**config.mk**
```make
export PLATFORM = ihp-sg13g2
export DESIGN_NAME = adder_bist
export DESIGN_NICKNAME = d
export VERILOG_FILES = /design/src/rtl/adder_bist.sv
export SDC_FILE = /design/constraint.sdc
export NUM_CORES = 1
export LEC_CHECK = 0
export BUFFER_PORTS_ARGS = -buffer_cell sg13g2_buf_1
export CAP_MARGIN = 20
export CORE_ASPECT_RATIO = 0.8
export CORE_MARGIN = 18
export CORE_UTILIZATION = 30
export CTS_BUF_LIST = sg13g2_buf_8
export CTS_CLUSTER_SIZE = 8
export DETAILED_ROUTE_END_ITERATION = 16
export SYNTH_ARGS = -nofsm -noshare
export SYNTH_HDL_FRONTEND = slang
export SYNTH_SLANG_ARGS = --single-unit
```
**constraint.sdc**
```tcl
create_clock -name clk -period 1.9 [get_ports clk]
set_clock_uncertainty 0.15 [all_clocks]
set_input_delay 0.19 -clock clk [delete_from_list [all_inputs] [get_ports clk]]
set_output_delay 0.19 -clock clk [all_outputs]
set_load 0.02 [all_outputs]
```
**src/rtl/adder_bist.sv**
```systemverilog
// ---------------------------------------------------------------------------
// adder_bist
//
// Built-in self-test engine for an N-bit adder under test. The engine drives
// four fixed corner vectors followed by pseudo-random vectors from a 32-bit
// Galois LFSR. It computes the expected sum and carry-out internally and
// compares them with the adder's response. It counts the vectors compared and
// the mismatches, and it captures the operands of the first failing vector.
//
// Parameters:
//   N            operand width (4..64)
//   NUM_VECTORS  vectors per run (>= 5)
//   DUV_LAT      latency of the adder under test in cycles (0..4)
//   SEED         LFSR seed (nonzero)
//
// Ports:
//   clk, rst            clock, synchronous active-high reset
//   start               begin a run (accepted only in IDLE or DONE)
//   a_o, b_o, cin_o     operands driven to the adder under test
//   s_i, cout_i         sum and carry-out returned by the adder under test
//   prop_i, gen_i       group propagate/generate returned by the adder
//   busy, done, pass    run status; pass is valid while done is high
//   vec_count           number of vectors compared
//   err_count           number of mismatching vectors (saturating)
//   fail_valid          a first failure has been captured
//   fail_a/b/cin        operands of the first failing vector
//
// Configuration macro:
//   ADDER_BIST_PG_CHECK_EN  when defined, prop_i/gen_i mismatches also count
//                           as failures; otherwise both inputs are ignored.
// ---------------------------------------------------------------------------
module adder_bist #(
    parameter int          N           = 16,
    parameter int unsigned NUM_VECTORS = 30000,
    parameter int          DUV_LAT     = 0,
    parameter logic [31:0] SEED        = 32'h1
) (
    input  logic          clk,
    input  logic          rst,
    input  logic          start,
    output logic [N-1:0]  a_o,
    output logic [N-1:0]  b_o,
    output logic          cin_o,
    input  logic [N-1:0]  s_i,
    input  logic          cout_i,
    input  logic          prop_i,
    input  logic          gen_i,
    output logic          busy,
    output logic          done,
    output logic          pass,
    output logic [31:0]   vec_count,
    output logic [31:0]   err_count,
    output logic          fail_valid,
    output logic [N-1:0]  fail_a,
    output logic [N-1:0]  fail_b,
    output logic          fail_cin
);

    // Stage 0 of the delay line is the operand output register itself, so the
    // stage that is compared sits DUV_LAT stages further down.
    localparam int          DEPTH     = DUV_LAT + 1;
    localparam logic [31:0] LFSR_TAPS = 32'h8020_0003;
    localparam logic [31:0] LAST_IDX  = NUM_VECTORS - 1;
    localparam logic [63:0] ALT01     = {32{2'b01}};
    localparam logic [63:0] ALT10     = {32{2'b10}};
    localparam logic [N-1:0] ALT_A    = ALT01[N-1:0];
    localparam logic [N-1:0] ALT_B    = ALT10[N-1:0];

    typedef enum logic [1:0] {
        IDLE,
        RUN,
        DRAIN,
        DONE
    } state_t;

    state_t state;
    state_t state_next;

    logic [N-1:0] pipe_a     [DEPTH];
    logic [N-1:0] pipe_b     [DEPTH];
    logic         pipe_cin   [DEPTH];
    logic         pipe_valid [DEPTH];
    logic         pipe_last  [DEPTH];

    logic [31:0]  vec_idx;
    logic [31:0]  lfsr;
    logic [31:0]  lfsr_next;
    logic [31:0]  lfsr_rot;
    logic [63:0]  lfsr_rep;
    logic [63:0]  rot_rep;

    logic         start_run;
    logic         issue;
    logic         issue_last;
    logic         finish;
    logic [31:0]  sel_idx;

    logic [N-1:0] vec_a;
    logic [N-1:0] vec_b;
    logic         vec_cin;

    logic [N-1:0] cmp_a;
    logic [N-1:0] cmp_b;
    logic         cmp_cin;
    logic         cmp_valid;
    logic         cmp_last;
    logic [N:0]   exp_sum;
    logic         mismatch;

    // Vector 0 is issued on the start edge itself; later vectors come from the
    // running index while the FSM stays in RUN.
    assign sel_idx = start_run ? 32'd0 : vec_idx;

    assign lfsr_next = {1'b0, lfsr[31:1]} ^ (lfsr[0] ? LFSR_TAPS : 32'd0);
    assign lfsr_rot  = {lfsr[15:0], lfsr[31:16]};
    assign lfsr_rep  = {lfsr, lfsr};
    assign rot_rep   = {lfsr_rot, lfsr_rot};

    // FSM state register
    always_ff @(posedge clk) begin
        if (rst) begin
            state <= IDLE;
        end else begin
            state <= state_next;
        end
    end

    // Next state plus the control strobes used by the datapath
    always_comb begin
        state_next = state;
        start_run  = 1'b0;
        issue      = 1'b0;
        issue_last = 1'b0;
        finish     = 1'b0;
        unique case (state)
            IDLE, DONE: begin
                if (start) begin
                    start_run  = 1'b1;
                    state_next = RUN;
                end
            end
            RUN: begin
                issue = 1'b1;
                if (vec_idx == LAST_IDX) begin
                    issue_last = 1'b1;
                    state_next = DRAIN;
                end
            end
            DRAIN: begin
                if (cmp_valid && cmp_last) begin
                    finish     = 1'b1;
                    state_next = DONE;
                end
            end
            default: state_next = IDLE;
        endcase
    end

    // Vector source: four corners, then the LFSR state (current state is
    // used, then the LFSR steps, so the first random vector uses SEED).
    always_comb begin
        vec_a   = '0;
        vec_b   = '0;
        vec_cin = 1'b0;
        case (sel_idx)
            32'd0: begin
                vec_a   = '0;
                vec_b   = '0;
                vec_cin = 1'b0;
            end
            32'd1: begin
                vec_a   = '1;
                vec_b   = {{(N-1){1'b0}}, 1'b1};
                vec_cin = 1'b0;
            end
            32'd2: begin
                vec_a   = '1;
                vec_b   = '1;
                vec_cin = 1'b1;
            end
            32'd3: begin
                vec_a   = ALT_A;
                vec_b   = ALT_B;
                vec_cin = 1'b1;
            end
            default: begin
                vec_a   = lfsr_rep[N-1:0];
                vec_b   = rot_rep[N-1:0];
                vec_cin = lfsr[31] ^ lfsr[0];
            end
        endcase
    end

    // Reference result for the vector at the end of the delay line
    always_comb begin
        cmp_a     = pipe_a[DUV_LAT];
        cmp_b     = pipe_b[DUV_LAT];
        cmp_cin   = pipe_cin[DUV_LAT];
        cmp_valid = pipe_valid[DUV_LAT];
        cmp_last  = pipe_last[DUV_LAT];
        exp_sum   = {1'b0, cmp_a} + {1'b0, cmp_b} + {{N{1'b0}}, cmp_cin};
    end

`ifdef ADDER_BIST_PG_CHECK_EN
    logic [N:0] exp_ab;
    logic       exp_prop;
    logic       exp_gen;

    // Group propagate/generate are checked in addition to sum and carry-out;
    // generate is the carry-out with the carry-in forced to zero.
    always_comb begin
        exp_ab   = {1'b0, cmp_a} + {1'b0, cmp_b};
        exp_prop = &(cmp_a ^ cmp_b);
        exp_gen  = exp_ab[N];
        mismatch = (s_i != exp_sum[N-1:0]) || (cout_i != exp_sum[N]) ||
                   (prop_i != exp_prop) || (gen_i != exp_gen);
    end
`else
    logic unused_pg;

    // Propagate/generate are not part of the check in this build.
    assign unused_pg = prop_i ^ gen_i;

    always_comb begin
        mismatch = (s_i != exp_sum[N-1:0]) || (cout_i != exp_sum[N]);
    end
`endif

    // Operand delay line, counters, status flags and first-failure capture
    always_ff @(posedge clk) begin
        if (rst) begin
            for (int i = 0; i < DEPTH; i++) begin
                pipe_a[i]     <= '0;
                pipe_b[i]     <= '0;
                pipe_cin[i]   <= 1'b0;
                pipe_valid[i] <= 1'b0;
                pipe_last[i]  <= 1'b0;
            end
            vec_idx    <= '0;
            lfsr       <= SEED;
            busy       <= 1'b0;
            done       <= 1'b0;
            pass       <= 1'b0;
            vec_count  <= '0;
            err_count  <= '0;
            fail_valid <= 1'b0;
            fail_a     <= '0;
            fail_b     <= '0;
            fail_cin   <= 1'b0;
        end else if (start_run) begin
            pipe_a[0]     <= vec_a;
            pipe_b[0]     <= vec_b;
            pipe_cin[0]   <= vec_cin;
            pipe_valid[0] <= 1'b1;
            pipe_last[0]  <= 1'b0;
            for (int i = 1; i < DEPTH; i++) begin
                pipe_a[i]     <= '0;
                pipe_b[i]     <= '0;
                pipe_cin[i]   <= 1'b0;
                pipe_valid[i] <= 1'b0;
                pipe_last[i]  <= 1'b0;
            end
            vec_idx    <= 32'd1;
            lfsr       <= SEED;
            busy       <= 1'b1;
            done       <= 1'b0;
            pass       <= 1'b0;
            vec_count  <= '0;
            err_count  <= '0;
            fail_valid <= 1'b0;
            fail_a     <= '0;
            fail_b     <= '0;
            fail_cin   <= 1'b0;
        end else begin
            for (int i = 1; i < DEPTH; i++) begin
                pipe_a[i]     <= pipe_a[i-1];
                pipe_b[i]     <= pipe_b[i-1];
                pipe_cin[i]   <= pipe_cin[i-1];
                pipe_valid[i] <= pipe_valid[i-1];
                pipe_last[i]  <= pipe_last[i-1];
            end

            // Stage 0 doubles as the operand outputs: a new vector in RUN,
            // the last vector held (but not re-compared) in DRAIN, zero once
            // the run has finished.
            if (issue) begin
                pipe_a[0]     <= vec_a;
                pipe_b[0]     <= vec_b;
                pipe_cin[0]   <= vec_cin;
                pipe_valid[0] <= 1'b1;
                pipe_last[0]  <= issue_last;
                vec_idx       <= vec_idx + 32'd1;
                if (vec_idx >= 32'd4) begin
                    lfsr <= lfsr_next;
                end
            end else if (finish) begin
                pipe_a[0]     <= '0;
                pipe_b[0]     <= '0;
                pipe_cin[0]   <= 1'b0;
                pipe_valid[0] <= 1'b0;
                pipe_last[0]  <= 1'b0;
            end else begin
                pipe_valid[0] <= 1'b0;
                pipe_last[0]  <= 1'b0;
            end

            if (cmp_valid) begin
                vec_count <= vec_count + 32'd1;
                if (mismatch) begin
                    if (err_count != 32'hFFFF_FFFF) begin
                        err_count <= err_count + 32'd1;
                    end
                    if (!fail_valid) begin
                        fail_valid <= 1'b1;
                        fail_a     <= cmp_a;
                        fail_b     <= cmp_b;
                        fail_cin   <= cmp_cin;
                    end
                end
            end

            // The final compare lands on this same edge, so its own result
            // is folded into pass.
            if (finish) begin
                busy <= 1'b0;
                done <= 1'b1;
                pass <= (err_count == 32'd0) && !mismatch;
            end
        end
    end

    assign a_o   = pipe_a[0];
    assign b_o   = pipe_b[0];
    assign cin_o = pipe_cin[0];

endmodule
```
======== Word level (Yosys, flattened, before mapping) ========
Memories as Yosys holds them, arrays and structs flattened.
Cells that the tools add are included.
word-level totals
  register bits after elaboration ......... 167
  memory bits (writable) .................. 35
  bits of input ports ..................... 22
  output and inout bits ................... 134
  logic and storage cells ................. 149
  memories ................................ 5
operators by class
  add/sub/neg operators ................... 5
  $lt $le $gt $ge ......................... 1
  equal/unequal tests ..................... 13
  muxes and demuxes ....................... 73
  bitwise logic cells ..................... 3
  reduce and logical (&&, ||, !) cells .... 36
memory list
  memory      depth  bits a word  rd ports  clocked after memory_dff  write ports  line  text
  pipe_a      1      16           1         0                         1            79    logic [N-1:0] pipe_a [DEPTH];
  pipe_b      1      16           1         0                         1            80    logic [N-1:0] pipe_b [DEPTH];
  pipe_cin    1      1            1         0                         1            81    logic pipe_cin [DEPTH];
  pipe_last   1      1            1         0                         1            83    logic pipe_last [DEPTH];
  pipe_valid  1      1            1         0                         1            82    logic pipe_valid [DEPTH];
operators with widths
  kind                                                                                  count
  32-bit by 1-bit adder with 32-bit output, second input constant                       3
  16-bit two-way mux                                                                    6
  16-bit OR reduction                                                                   6
  32-bit by 2-bit equality test with 1-bit output, second input constant                2
  32-bit zero test                                                                      2
  32-bit two-way mux                                                                    2
  16-bit case mux with 4 select lines                                                   1
  1-bit two-way mux                                                                     58
  16-bit case mux with 3 select lines                                                   1
  32-bit by 1-bit equality test with 1-bit output, second input constant                1
  32-bit by 15-bit equality test with 1-bit output, second input constant               1
  32-bit by 3-bit greater-or-equal comparator with 1-bit output, second input constant  1
  32-bit != test, second input constant                                                 1
  31-bit by 32-bit XOR with 32-bit output                                               1
  16-bit by 16-bit adder with 17-bit output                                             1
  17-bit by 1-bit adder with 17-bit output                                              1
  16-bit != test                                                                        1
  1-bit OR reduction                                                                    11
  2-bit OR reduction                                                                    5
  3-bit AND reduction                                                                   3
  2-bit two-way mux                                                                     3
  2-bit != test, second input constant                                                  3
  2-bit case mux with 3 select lines                                                    1
  2-bit equality test, second input constant                                            2
  11 further kinds                                                                      14

======== Logic depth before layout (Yosys ltp) ========
Gate-level depths: netlist (run 1).
An unclocked memory read counts as a cell.
  depth in word-level cells ............... 12
  gate-level depth with buffers ........... 15
  gate-level depth less buffers ........... 10

======== Least setup slack after synthesis (run 1) ========
OpenSTA, ideal clock, no wires.
  path type ............................... register to register
  start ................................... mem pipe_a[0][0]
  end ..................................... reg fail_b[12]
  library setup time ...................... 0.128 ns
  data arrival time ....................... 1.942 ns
  required time ........................... 1.622 ns
  path slack .............................. -0.320 ns
  cell stages (with the launch flop) ...... 15
  buffers on the path ..................... 4
  period minus slack after synthesis ...... 2.220 ns
  path through ............................ dfrbpq_1 buf_4 a22oi_1 a21o_1 a221oi_1 mux2_1 a22oi_1 and4_1 nand4_1 o21ai_1 buf_4 buf_16 buf_16 nand3_1 o21ai_1
between the ends
  cells in the longest elaborated chain, start to end .. 6
  elaborated cells between the ends (all ways) .. 7
  those cells by class .................... add/sub (2); eq/ne (2); reduce/logical (2); memory (1)
RTL lines
  element                                          line  text
  start, declared                                  79
  memory 1 x 16 bit *                              -
  16-bit by 16-bit adder with 17-bit output *      201   exp_sum = {1'b0, cmp_a} + {1'b0, cmp_b} + {{N{1'b0}}, cmp_cin};
  17-bit by 1-bit adder with 17-bit output *       201
  16-bit != test or 1-bit != test (tied branches)  225   mismatch = (s_i != exp_sum[N-1:0]) || (cout_i != exp_sum[N]);
  1-bit logical OR *                               225
  3-bit AND reduction (no line) *                  -
  end signal, assigned                             316   fail_b <= cmp_b;
  end, declared                                    55    output logic [N-1:0] fail_b,
Every way passes the cells marked *; elsewhere a longest branch is shown, timed or not.
A chain may end at the register's enable or synchronous reset.

======== Worst setup path in the final report (run 1) ========
  start ................................... mem pipe_a[0][9]
  end ..................................... reg fail_a[13]
between the ends
  cells in the longest elaborated chain, start to end .. 6
  elaborated cells between the ends (all ways) .. 7
  those cells by class .................... add/sub (2); eq/ne (2); reduce/logical (2); memory (1)
RTL lines
  element                                          line  text
  memory 1 x 16 bit *                              -
  16-bit by 16-bit adder with 17-bit output *      201
  17-bit by 1-bit adder with 17-bit output *       201
  16-bit != test or 1-bit != test (tied branches)  225
  1-bit logical OR *                               225
  3-bit AND reduction (no line) *                  -
  end signal, assigned                             315   fail_a <= cmp_a;
  end, declared                                    54    output logic [N-1:0] fail_a,
Marks and branches as above.

==> results_dict.tcl, run 1 <==
set metrics [dict create \
    drt-metal2-wl_um 25300 \
    fin_tns_setup_ps -43190 \
    p_leak_nw 2640 \
    slew_headroom_pct 87.1 \
    antenna_cells 0 \
    setup_slack_ps -736 \
    path_class "reg2reg" \
    io_buffers 153 \
    io_pins 156 \
    worstPathArrival_ps 2620 \
    use_metal3_pct 11.4 \
    ys_seq_area_share_pct 48.0 \
    critPathMaxStageDelay_ps 270 \
    finalPower_mw 8.84 \
    holdPathEnd "state[1]" \
    violations "setup timing" \
    vias_per_cell 5.47 \
    critPathMostFrequentCell "o21ai_1" \
    dpl.hpwl_um 38400 \
    powerDensity_nw_per_um2 330 \
    overflow 0 \
    wirelength_um 48300 \
    synthFlopType "dfrbpq_1" \
    drc 0 \
    nWellTaps 0 \
    status "finished with violations" \
    synth_top_area_cell "dfrbpq_1" \
    vdd_drop_max_uv 7130 \
    mostFrequentLayoutCell "buf_1" \
    dr.pass1.iters 4 \
    fp.dieW_um 329 \
    drive_above_1_share_pct 10.7 \
    gr-usage-metal4_pct 0.0622 \
    drv_fanout 0 \
    start_util_pct 30.6 \
    antenna_found_initial 0 \
    finalMaxSlewViolations 0 \
    path_max_fanout 8 \
    whs_path_depth 4 \
    cap_violations 0 \
    final_core_util_pct 39.7 \
    num_rows 61 \
    dieHeight_um 270 \
    dieArea_um2 88900 \
    crit_family "buffers and inverters" \
    timing.fmax_ghz 0.379 \
    grt_start_max_net_pins 9 \
    yosysUniqueCellTypes 35 \
    cts-root-buf "buf_8" \
    yosys_warnings 1 \
    clkTransAtPathRegs_ps 30 \
    num_vias 10700 \
    clock_latency_ps 280 \
    grt_first_pass_wirelength_um 73500 \
    rsz0062_at_grt "yes" \
    ant_nets 0 \
    area_delta_synth_final_pct 29.9 \
    r2r_setup_slack_ps -740 \
    synthesis.area_um2 20600 \
    worst_pin_slew_ps 323 \
    cts_tree "built" \
    timing.rr.start "pipe_a[0][9]" \
    core-area_um2 67400 \
    htreeDepth 2 \
    route.metal4.wl_um 1310 \
    end_kind "flop" \
    hp-class "in2reg" \
    busiest_layer "Metal2" \
    reg2regPathDepth 19 \
    final_cell_mix "buf_1, tiehi, dfrbpq_1, nand2_1, o21ai_1" \
    critPathBufInv 9 \
    dr_wl_metal3_um 21700 \
    avgSynthCellArea_um2 16.0 \
    synth_top_area_share_pct 48.0 \
    path_cells "buf_1 > a22oi_1 > buf_2 > buf_1 > o21ai_1 > buf_1 > o21ai_1 > nor2_1 > a221oi_1 > nor4_2 > nand4_1 > buf_4 > o21ai_1 > buf_2 > buf_8 > buf_8 > buf_16 > nand3_1 > o21ai_1" \
    place_congestion 0.497 \
    final-setup-viol-count 67 \
    grt_usage_pct 6.88 \
    routedWlPerCell_um 24.7 \
    cts_buffers 31 \
    hold_violations 0 \
    r2r-end "fail_a[13]" \
    fin_crit_ps 2640 \
    crit_slowest_cell "nand4_1" \
    fin_nets 1969 \
    clockBufferDepth 3 \
    yosys_register_bits 202 \
    cts_sinks 202 \
    grt_use_metal2_pct 16.6 \
    required_ps 1880 \
    period_share_pct 139 \
    startpoint_type "flop" \
    netlist_instances 1290 \
    first_global_vias 10900 \
    hp-start "start" \
    synthTopCellsByArea "dfrbpq_1, nand2_1, o21ai_1" \
    cp_num_cells 19 \
    dr.first_iter.drc_count 584 \
]
-- layer usage --
layer | vias to the layer above | share of wire (%)
Metal4 | 0 | 2.7
Metal2 | 4774 | 52
Metal3 | 210 | 45
Metal1 | 5694 | -
Metal5 | - | 0
-- report_power, final --
group / internal [mW] / switching [mW]
sequential: 5.79 / 0.0172
combinational: 0.246 / 0.350
clock: 1.32 / 1.11
-- worst max path at each step --
stage,startpoint,endpoint
6_report,pipe_a[0][9],fail_a[13]
3_3_place_gp,pipe_a[0][9],fail_b[6]
5_1_grt,pipe_a[0][9],fail_a[13]
2_1_floorplan,pipe_b[0][0],fail_b[12]
4_1_cts,pipe_a[0][9],fail_b[7]
3_5_place_dp,pipe_a[0][9],fail_a[2]
-- cells by family after synthesis --
logic type | synth area share [%]
AND/OR/NAND/NOR | 25.9
AO/OA/AOI/OAI | 11.5
flip-flops | 48.0
buffers and inverters | 6.48
XOR/XNOR | 7.19
multiplexers | 0.881
other | 0.0352
-- synth_stat cells, types with 13 or more instances --
library cell and instances:
buf_1 71, dfrbpq_1 202, nor3_1 24, xor2_1 50
a21oi_2 13, and2_1 44, or3_1 23, buf_2 21
a21oi_1 93, or2_1 14, and4_1 16, xnor2_1 52
nor4_1 27, nor2_1 115, inv_1 25, nand2_1 179
o21ai_1 112, nand4_1 39, nand3_1 59
-- flip-flops by register name, summed over array words and instances (netlist names) --
signal / count
vec_idx: 32
pipe_b: 16
pass: 1
busy: 1
done: 1
fail_a: 16
pipe_cin: 1
vec_count: 32
err_count: 32
state: 2
pipe_valid: 1
pipe_last: 1
fail_valid: 1
pipe_a: 16
fail_b: 16
lfsr: 32
fail_cin: 1
-- worst min-delay path: stages --
cell and delay, ps:
buf_1 90, nand2_1 80, a21oi_1 90, nor2_1 30
-- repair_timing --
action / 4_1_cts / 5_1_grt
cloned: 0 / 0
setup buffers: 20 / 20
pin swaps: 47 / 41
endpoints found under the hold margin: 1 / 0
gates resized for setup: 39 / 64
hold buffers: 1 / 0
setup endpoints to repair: 87 / 151
-- area by class of cell --
cell class / instances / area, um2
Tie cell: 202 / 1470
Inverter: 25 / 136
Timing Repair Buffer: 537 / 4800
Multi-Input combinational cell: 948 / 9620
Sequential cell: 202 / 9930
Clock buffer: 34 / 802
Clock inverter: 3 / 16.3
Fill cell: 4364 / 40600
-- per-stage QoR --
stage                     hold slack (ps)  cell area, um2  setup WS [ps]  std cells
after detailed placement              130           24900           -910       1878
after global placement                124           24900           -696       1875
after floorplan                       134           22200           -244       1491
final                                86.7           26800           -736       1951
after CTS                            69.7           26200           -654       1934
after global routing                 85.7           26800           -844       1951
Note: power is estimated with default switching activity, not from simulation.
==> run 2, diff against run 1 <==
--- a/config.mk
+++ b/config.mk
@@ -5,7 +5,6 @@
 export SDC_FILE = /design/constraint.sdc
 export NUM_CORES = 1
 export LEC_CHECK = 0
-export BUFFER_PORTS_ARGS = -buffer_cell sg13g2_buf_1
 export CAP_MARGIN = 20
 export CORE_ASPECT_RATIO = 0.8
 export CORE_MARGIN = 18
@@ -13,6 +12,7 @@
 export CTS_BUF_LIST = sg13g2_buf_8
 export CTS_CLUSTER_SIZE = 8
 export DETAILED_ROUTE_END_ITERATION = 16
+export DONT_BUFFER_PORTS = 1
 export SYNTH_ARGS = -nofsm -noshare
 export SYNTH_HDL_FRONTEND = slang
 export SYNTH_SLANG_ARGS = --single-unit
==> run 2 against run 1 <==
  * Core utilization is 1.8 points lower
  * Total power is 0.86% lower
  * Largest power group unchanged
  * The run still ends with setup timing unresolved
  * Sequential power hardly changed
  * Die area is the same
  * Maximum frequency up 13%
  * Sequential cell count did not move
  * Global-route usage is 0.065 points lower
  * Hold slack worse by 55 ps
  * Critical path depth shrank 4
==> results_dict.tcl, run 2 (same netlist as run 1, synthesis figures left out) <==
set metrics [dict create \
    status "finished with violations" \
    violations "setup timing" \
    dr.first_iter.drc_count 592 \
    final-setup-viol-count 67 \
    ant_nets 0 \
    path_class "reg2reg" \
    pre_cts_ws_ps -486 \
    rsz0062_at_grt "yes" \
    overflow 0 \
    path_max_fanout 7 \
    hp-class "in2reg" \
    fin_area_um2 25500 \
    grt_start_max_net_pins 9 \
    final_core_util_pct 37.9 \
    io_pins 156 \
    hold_violations 0 \
    finalMaxSlewViolations 0 \
    p_leak_nw 2720 \
    path_cells "buf_2 > nor2_2 > nor2b_1 > a221oi_1 > nor2_1 > nor4_2 > and4_1 > nand4_1 > buf_4 > o21ai_1 > buf_8 > buf_16 > buf_16 > nand3_1 > o21ai_1" \
    dieHeight_um 270 \
    setup_slack_ps -436 \
    final_cell_mix "buf_1, tiehi, dfrbpq_1, nand2_1, o21ai_1" \
    whs_path_depth 4 \
    drc 0 \
    dr.pass1.iters 4 \
    slew_headroom_pct 86.0 \
    drive_above_1_share_pct 11.4 \
    htreeDepth 2 \
    timing.rr.start "pipe_b[0][9]" \
    crit_slowest_cell "dfrbpq_1" \
    routedWlPerCell_um 26.4 \
    reg2regPathDepth 15 \
    io_buffers 0 \
    cts_buffers 31 \
    area_delta_synth_final_pct 23.9 \
    antenna_found_initial 0 \
    clkTransAtPathRegs_ps 30 \
    fp.dieW_um 329 \
    mostFrequentLayoutCell "buf_1" \
    dpl.cell_count 1733 \
    hp-start "rst" \
    vias_per_cell 5.72 \
    cts-root-buf "buf_8" \
    drv_fanout 0 \
    worst_pin_slew_ps 352 \
    wirelength_um 47600 \
    num_vias 10300 \
    core-area_um2 67400 \
    fin_crit_ps 2340 \
    cts_tree "built" \
    end_kind "flop" \
    clockBufferDepth 3 \
    placement.cell_area_um2 24000 \
    clock_latency_ps 290 \
    period_share_pct 123 \
    first_global_vias 10300 \
    cts_sinks 202 \
    num_rows 61 \
    critPathMaxStageDelay_ps 220 \
    powerDensity_nw_per_um2 343 \
    antenna_cells 0 \
    dpl.hpwl_um 38300 \
    vdd_drop_max_uv 4170 \
    required_ps 1910 \
    startpoint_type "flop" \
    fin_nets 1821 \
    dieArea_um2 88900 \
    place_congestion 0.499 \
    post_layout_nonfiller_instances 1800 \
    critPathLaunch "pipe_b[0][9]" \
    fillers 4329 \
    nWellTaps 0 \
    worstPathArrival_ps 2340 \
    grt_usage_pct 6.81 \
    grt_first_pass_wirelength_um 71900 \
    timing.fmax_ghz 0.428 \
    start_util_pct 30.6 \
    cap_violations 0 \
]
==> run 2: cell count changes in the layout (fill, tap and decap cells not counted), sizes merged <==
cell         delta
buf           -151
dlygate4sd3     +2
inv             -2
==> run 2: critical path, delay by kind of cell (launching register included) <==
kind / cells / cell delay (ps)
and+or+nand+nor: 7 / 830
DFF: 1 / 220
AOI/OAI and AO/OA: 3 / 440
buffers and inverters: 5 / 550
==> run 2: layer usage <==
layer / part of all wire, % / global-route usage, % / wire length (um) / vias to the layer above
Metal5: 0 / 0 / 0 / -
Metal4: 2.7 / 0.100 / 1290 / 0
Metal3: 46 / 11.3 / 21700 / 213
Metal2: 52 / 16.3 / 24600 / 4681
Metal1: - / - / - / 5397
==> run 2: per-stage QoR <==
step	total power [mW]	hold WS (ps)	setup TNS, ps
floorplan	6.20	134	-13060
global placement	6.34	107	-25380
detailed placement	6.34	106	-28530
CTS	8.78	9.15	-21970
global route	9.02	11.7	-35090
finish	8.76	31.3	-24970
==> run 2: repair_timing <==
item | in CTS | in global routing
resized for setup | 39 | 36
pin swaps | 21 | 34
hold buffers | 3 | 0
setup buffers | 16 | 16
endpoints found under the hold margin | 5 | 0
endpoints found under the setup margin | 78 | 135
==> run 2: path summary, 6_finish.rpt <==
| path | end | slack (ps) |
|---|---|---|
| worst max-delay path | fail_b[14] | -440 |
| worst max register to register | fail_b[14] | -440 |
| worst min register to register | lfsr[22] | 140 |
| worst min-delay path | pipe_a[0][6] | 30 |
==> run 2: power breakdown <==
part / switching [mW] / total (mW) / internal [mW]
Clock: 1.12 / 2.41 / 1.29
Combinational: 0.327 / 0.539 / 0.212
Sequential: 0.0233 / 5.81 / 5.79
Total: 1.47 / 8.76 / 7.29
==> run 2: layout make-up <==
cell class | count | area (um2) | area share (%)
timing repair buffer | 389 | 3630 | 14.2
clock buffer | 33 | 778 | 3.05
multi-input combinational | 948 | 9570 | 37.5
inverter | 25 | 136 | 0.533
tie | 202 | 1470 | 5.74
sequential | 202 | 9930 | 38.9
clock inverter | 1 | 18.1 | 0.0711
==> run 3, diff against run 2 <==
--- a/config.mk
+++ b/config.mk
@@ -13,6 +13,7 @@
 export CTS_CLUSTER_SIZE = 8
 export DETAILED_ROUTE_END_ITERATION = 16
 export DONT_BUFFER_PORTS = 1
+export SKIP_LAST_GASP = 1
 export SYNTH_ARGS = -nofsm -noshare
 export SYNTH_HDL_FRONTEND = slang
 export SYNTH_SLANG_ARGS = --single-unit
==> run 3 against run 2 <==
  * The run still ends with setup timing unresolved
  * Critical path depth stayed put
  * Cell area stayed put
  * Sequential share of layout area stayed put
  * Via count stayed put
  * Sequential cell count stayed put
  * Core utilization stayed put
  * Clock-buffer cell count stayed put
  * Sequential power hardly changed
  * Setup slack better by 12 ps
  * Total power hardly changed
  * Final cell count stayed put
  * Largest cell class unchanged
  * Highest routed layer is now Metal5
==> results_dict.tcl, run 3 (same netlist as run 1, synthesis figures left out) <==
set metrics [dict create \
    status "finished with violations" \
    violations "setup timing" \
    drc 0 \
    num_vias 10300 \
    area_delta_synth_final_pct 23.9 \
    start_util_pct 30.6 \
    clock_latency_ps 290 \
    dpl.hpwl_um 38300 \
    drv_fanout 0 \
    path_cells "buf_2 > nor2_2 > nor2b_1 > a221oi_1 > nor2_1 > nor4_2 > and4_1 > nand4_1 > buf_4 > o21ai_1 > buf_8 > buf_16 > buf_16 > nand3_1 > o21ai_1" \
    cts_buffers 31 \
    switching_power_mw 1.47 \
    p_leak_nw 2720 \
    vias_per_cell 5.72 \
    fp.dieW_um 329 \
    r2r_setup_slack_ps -420 \
    fin_nets 1821 \
    period_share_pct 122 \
    place_congestion 0.499 \
    fin_hold_ws_ps 31.3 \
    path_max_fanout 7 \
    final_cell_mix "buf_1, tiehi, dfrbpq_1, nand2_1, o21ai_1" \
    required_ps 1900 \
    nWellTaps 0 \
    dieHeight_um 270 \
    slew_headroom_pct 86.0 \
    dr.pass1.iters 5 \
    antenna_cells 0 \
    finalPower_mw 8.77 \
    drive_above_1_share_pct 11.4 \
    antenna_found_initial 0 \
    seqPwrFrac_pct 66.3 \
    dr.first_iter.drc_count 575 \
    post_layout_nonfiller_instances 1800 \
    pre_cts_ws_ps -486 \
    worst_pin_slew_ps 351 \
    wirelength_um 47600 \
    clockPowerShare_pct 27.6 \
    crit_slowest_cell "dfrbpq_1" \
    clkTransAtPathRegs_ps 30 \
    final-setup-viol-count 67 \
    htreeDepth 2 \
    cts_tree "built" \
    fillers 4329 \
    first_global_vias 10300 \
    routedWlPerCell_um 26.4 \
    path_class "reg2reg" \
    setup_slack_ps -424 \
    end_kind "flop" \
    cts_sinks 202 \
    critPathMaxStageDelay_ps 220 \
    finalMaxSlewViolations 0 \
    mostFrequentLayoutCell "buf_1" \
    worstPathArrival_ps 2330 \
    grt_usage_pct 6.81 \
    io_buffers 0 \
    core-area_um2 67400 \
    timing.fmax_ghz 0.430 \
    clockBufferDepth 3 \
    startpoint_type "flop" \
    fin_crit_ps 2320 \
    p_sw_share_pct 16.8 \
    dieArea_um2 88900 \
    overflow 0 \
    p_comb_share_pct 6.1 \
    io_pins 156 \
    internal_power_mw 7.29 \
    grt_start_max_net_pins 9 \
    cap_violations 0 \
    ant_nets 0 \
    cts-root-buf "buf_8" \
    hold_violations 0 \
    vdd_drop_max_uv 4170 \
    grt_first_pass_wirelength_um 71900 \
    powerDensity_nw_per_um2 344 \
    dpl.cell_count 1733 \
    rsz0062_at_grt "yes" \
    hp-class "in2reg" \
    final_core_util_pct 37.9 \
    num_rows 61 \
]
[run 3: cell counts in the layout (fill, tap and decap cells not counted)]
Identical to the previous run, type by type.
[run 3: cell type report]
type / instances / area [um2] / share of cell area [%]
Timing Repair Buffer: 389 / 3630 / 14.2
Clock inverter: 1 / 18.1 / 0.0711
Inverter: 25 / 136 / 0.533
Sequential cell: 202 / 9930 / 38.9
Multi-Input combinational cell: 948 / 9570 / 37.5
Tie cell: 202 / 1470 / 5.74
Clock buffer: 33 / 778 / 3.05
[run 3: final timing paths]
check	from	endpoint	cells past startpoint
worst max-delay path	pipe_b[0][9]	fail_b[14]	15
worst min-delay path	rst	pipe_a[0][6]	4
worst max register to register	pipe_b[0][9]	fail_b[14]	15
worst min register to register	lfsr[23]	lfsr[22]	2
[run 3: what timing repair did]
action                     CTS  global route
hold buffers                 3             0
gates resized for setup     37            38
setup endpoints to repair   78           135
setup buffers               16            16
hold endpoints to repair     5             0
pin swaps                   21            32
[run 3: per-layer routing]
| metal | track usage [%] | up-vias | wire, um |
|---|---|---|---|
| Metal5 | 0 | - | 16 |
| Metal4 | 0.100 | 2 | 1350 |
| Metal3 | 11.3 | 214 | 21700 |
| Metal2 | 16.3 | 4676 | 24500 |
| Metal1 | - | 5399 | - |
[run 3: per-stage QoR]
| stage | cell area, um2 | TNS [ps] |
|---|---|---|
| floorplan | 22200 | -13060 |
| finish | 25500 | -24240 |
| detailed placement | 24000 | -28530 |
| global placement | 24000 | -25380 |
| CTS | 25200 | -21970 |
| global route | 25500 | -35260 |
[run 3: critical path, delay by kind of cell (launching register included)]
family	cells	cell delay, ps
buffers and inverters	5	560
DFF	1	220
AOI/OAI and AO/OA	3	440
and+or+nand+nor	7	820
[run 3: power groups by stage]
stage | Sequential, mW | Combinational [mW] | Clock (mW)
2_1_floorplan | 5.88 | 0.322 | 0
3_3_place_gp | 5.87 | 0.465 | 0
3_5_place_dp | 5.87 | 0.470 | 0
4_1_cts | 5.81 | 0.511 | 2.46
5_1_grt | 5.81 | 0.592 | 2.62
6_report | 5.81 | 0.539 | 2.42
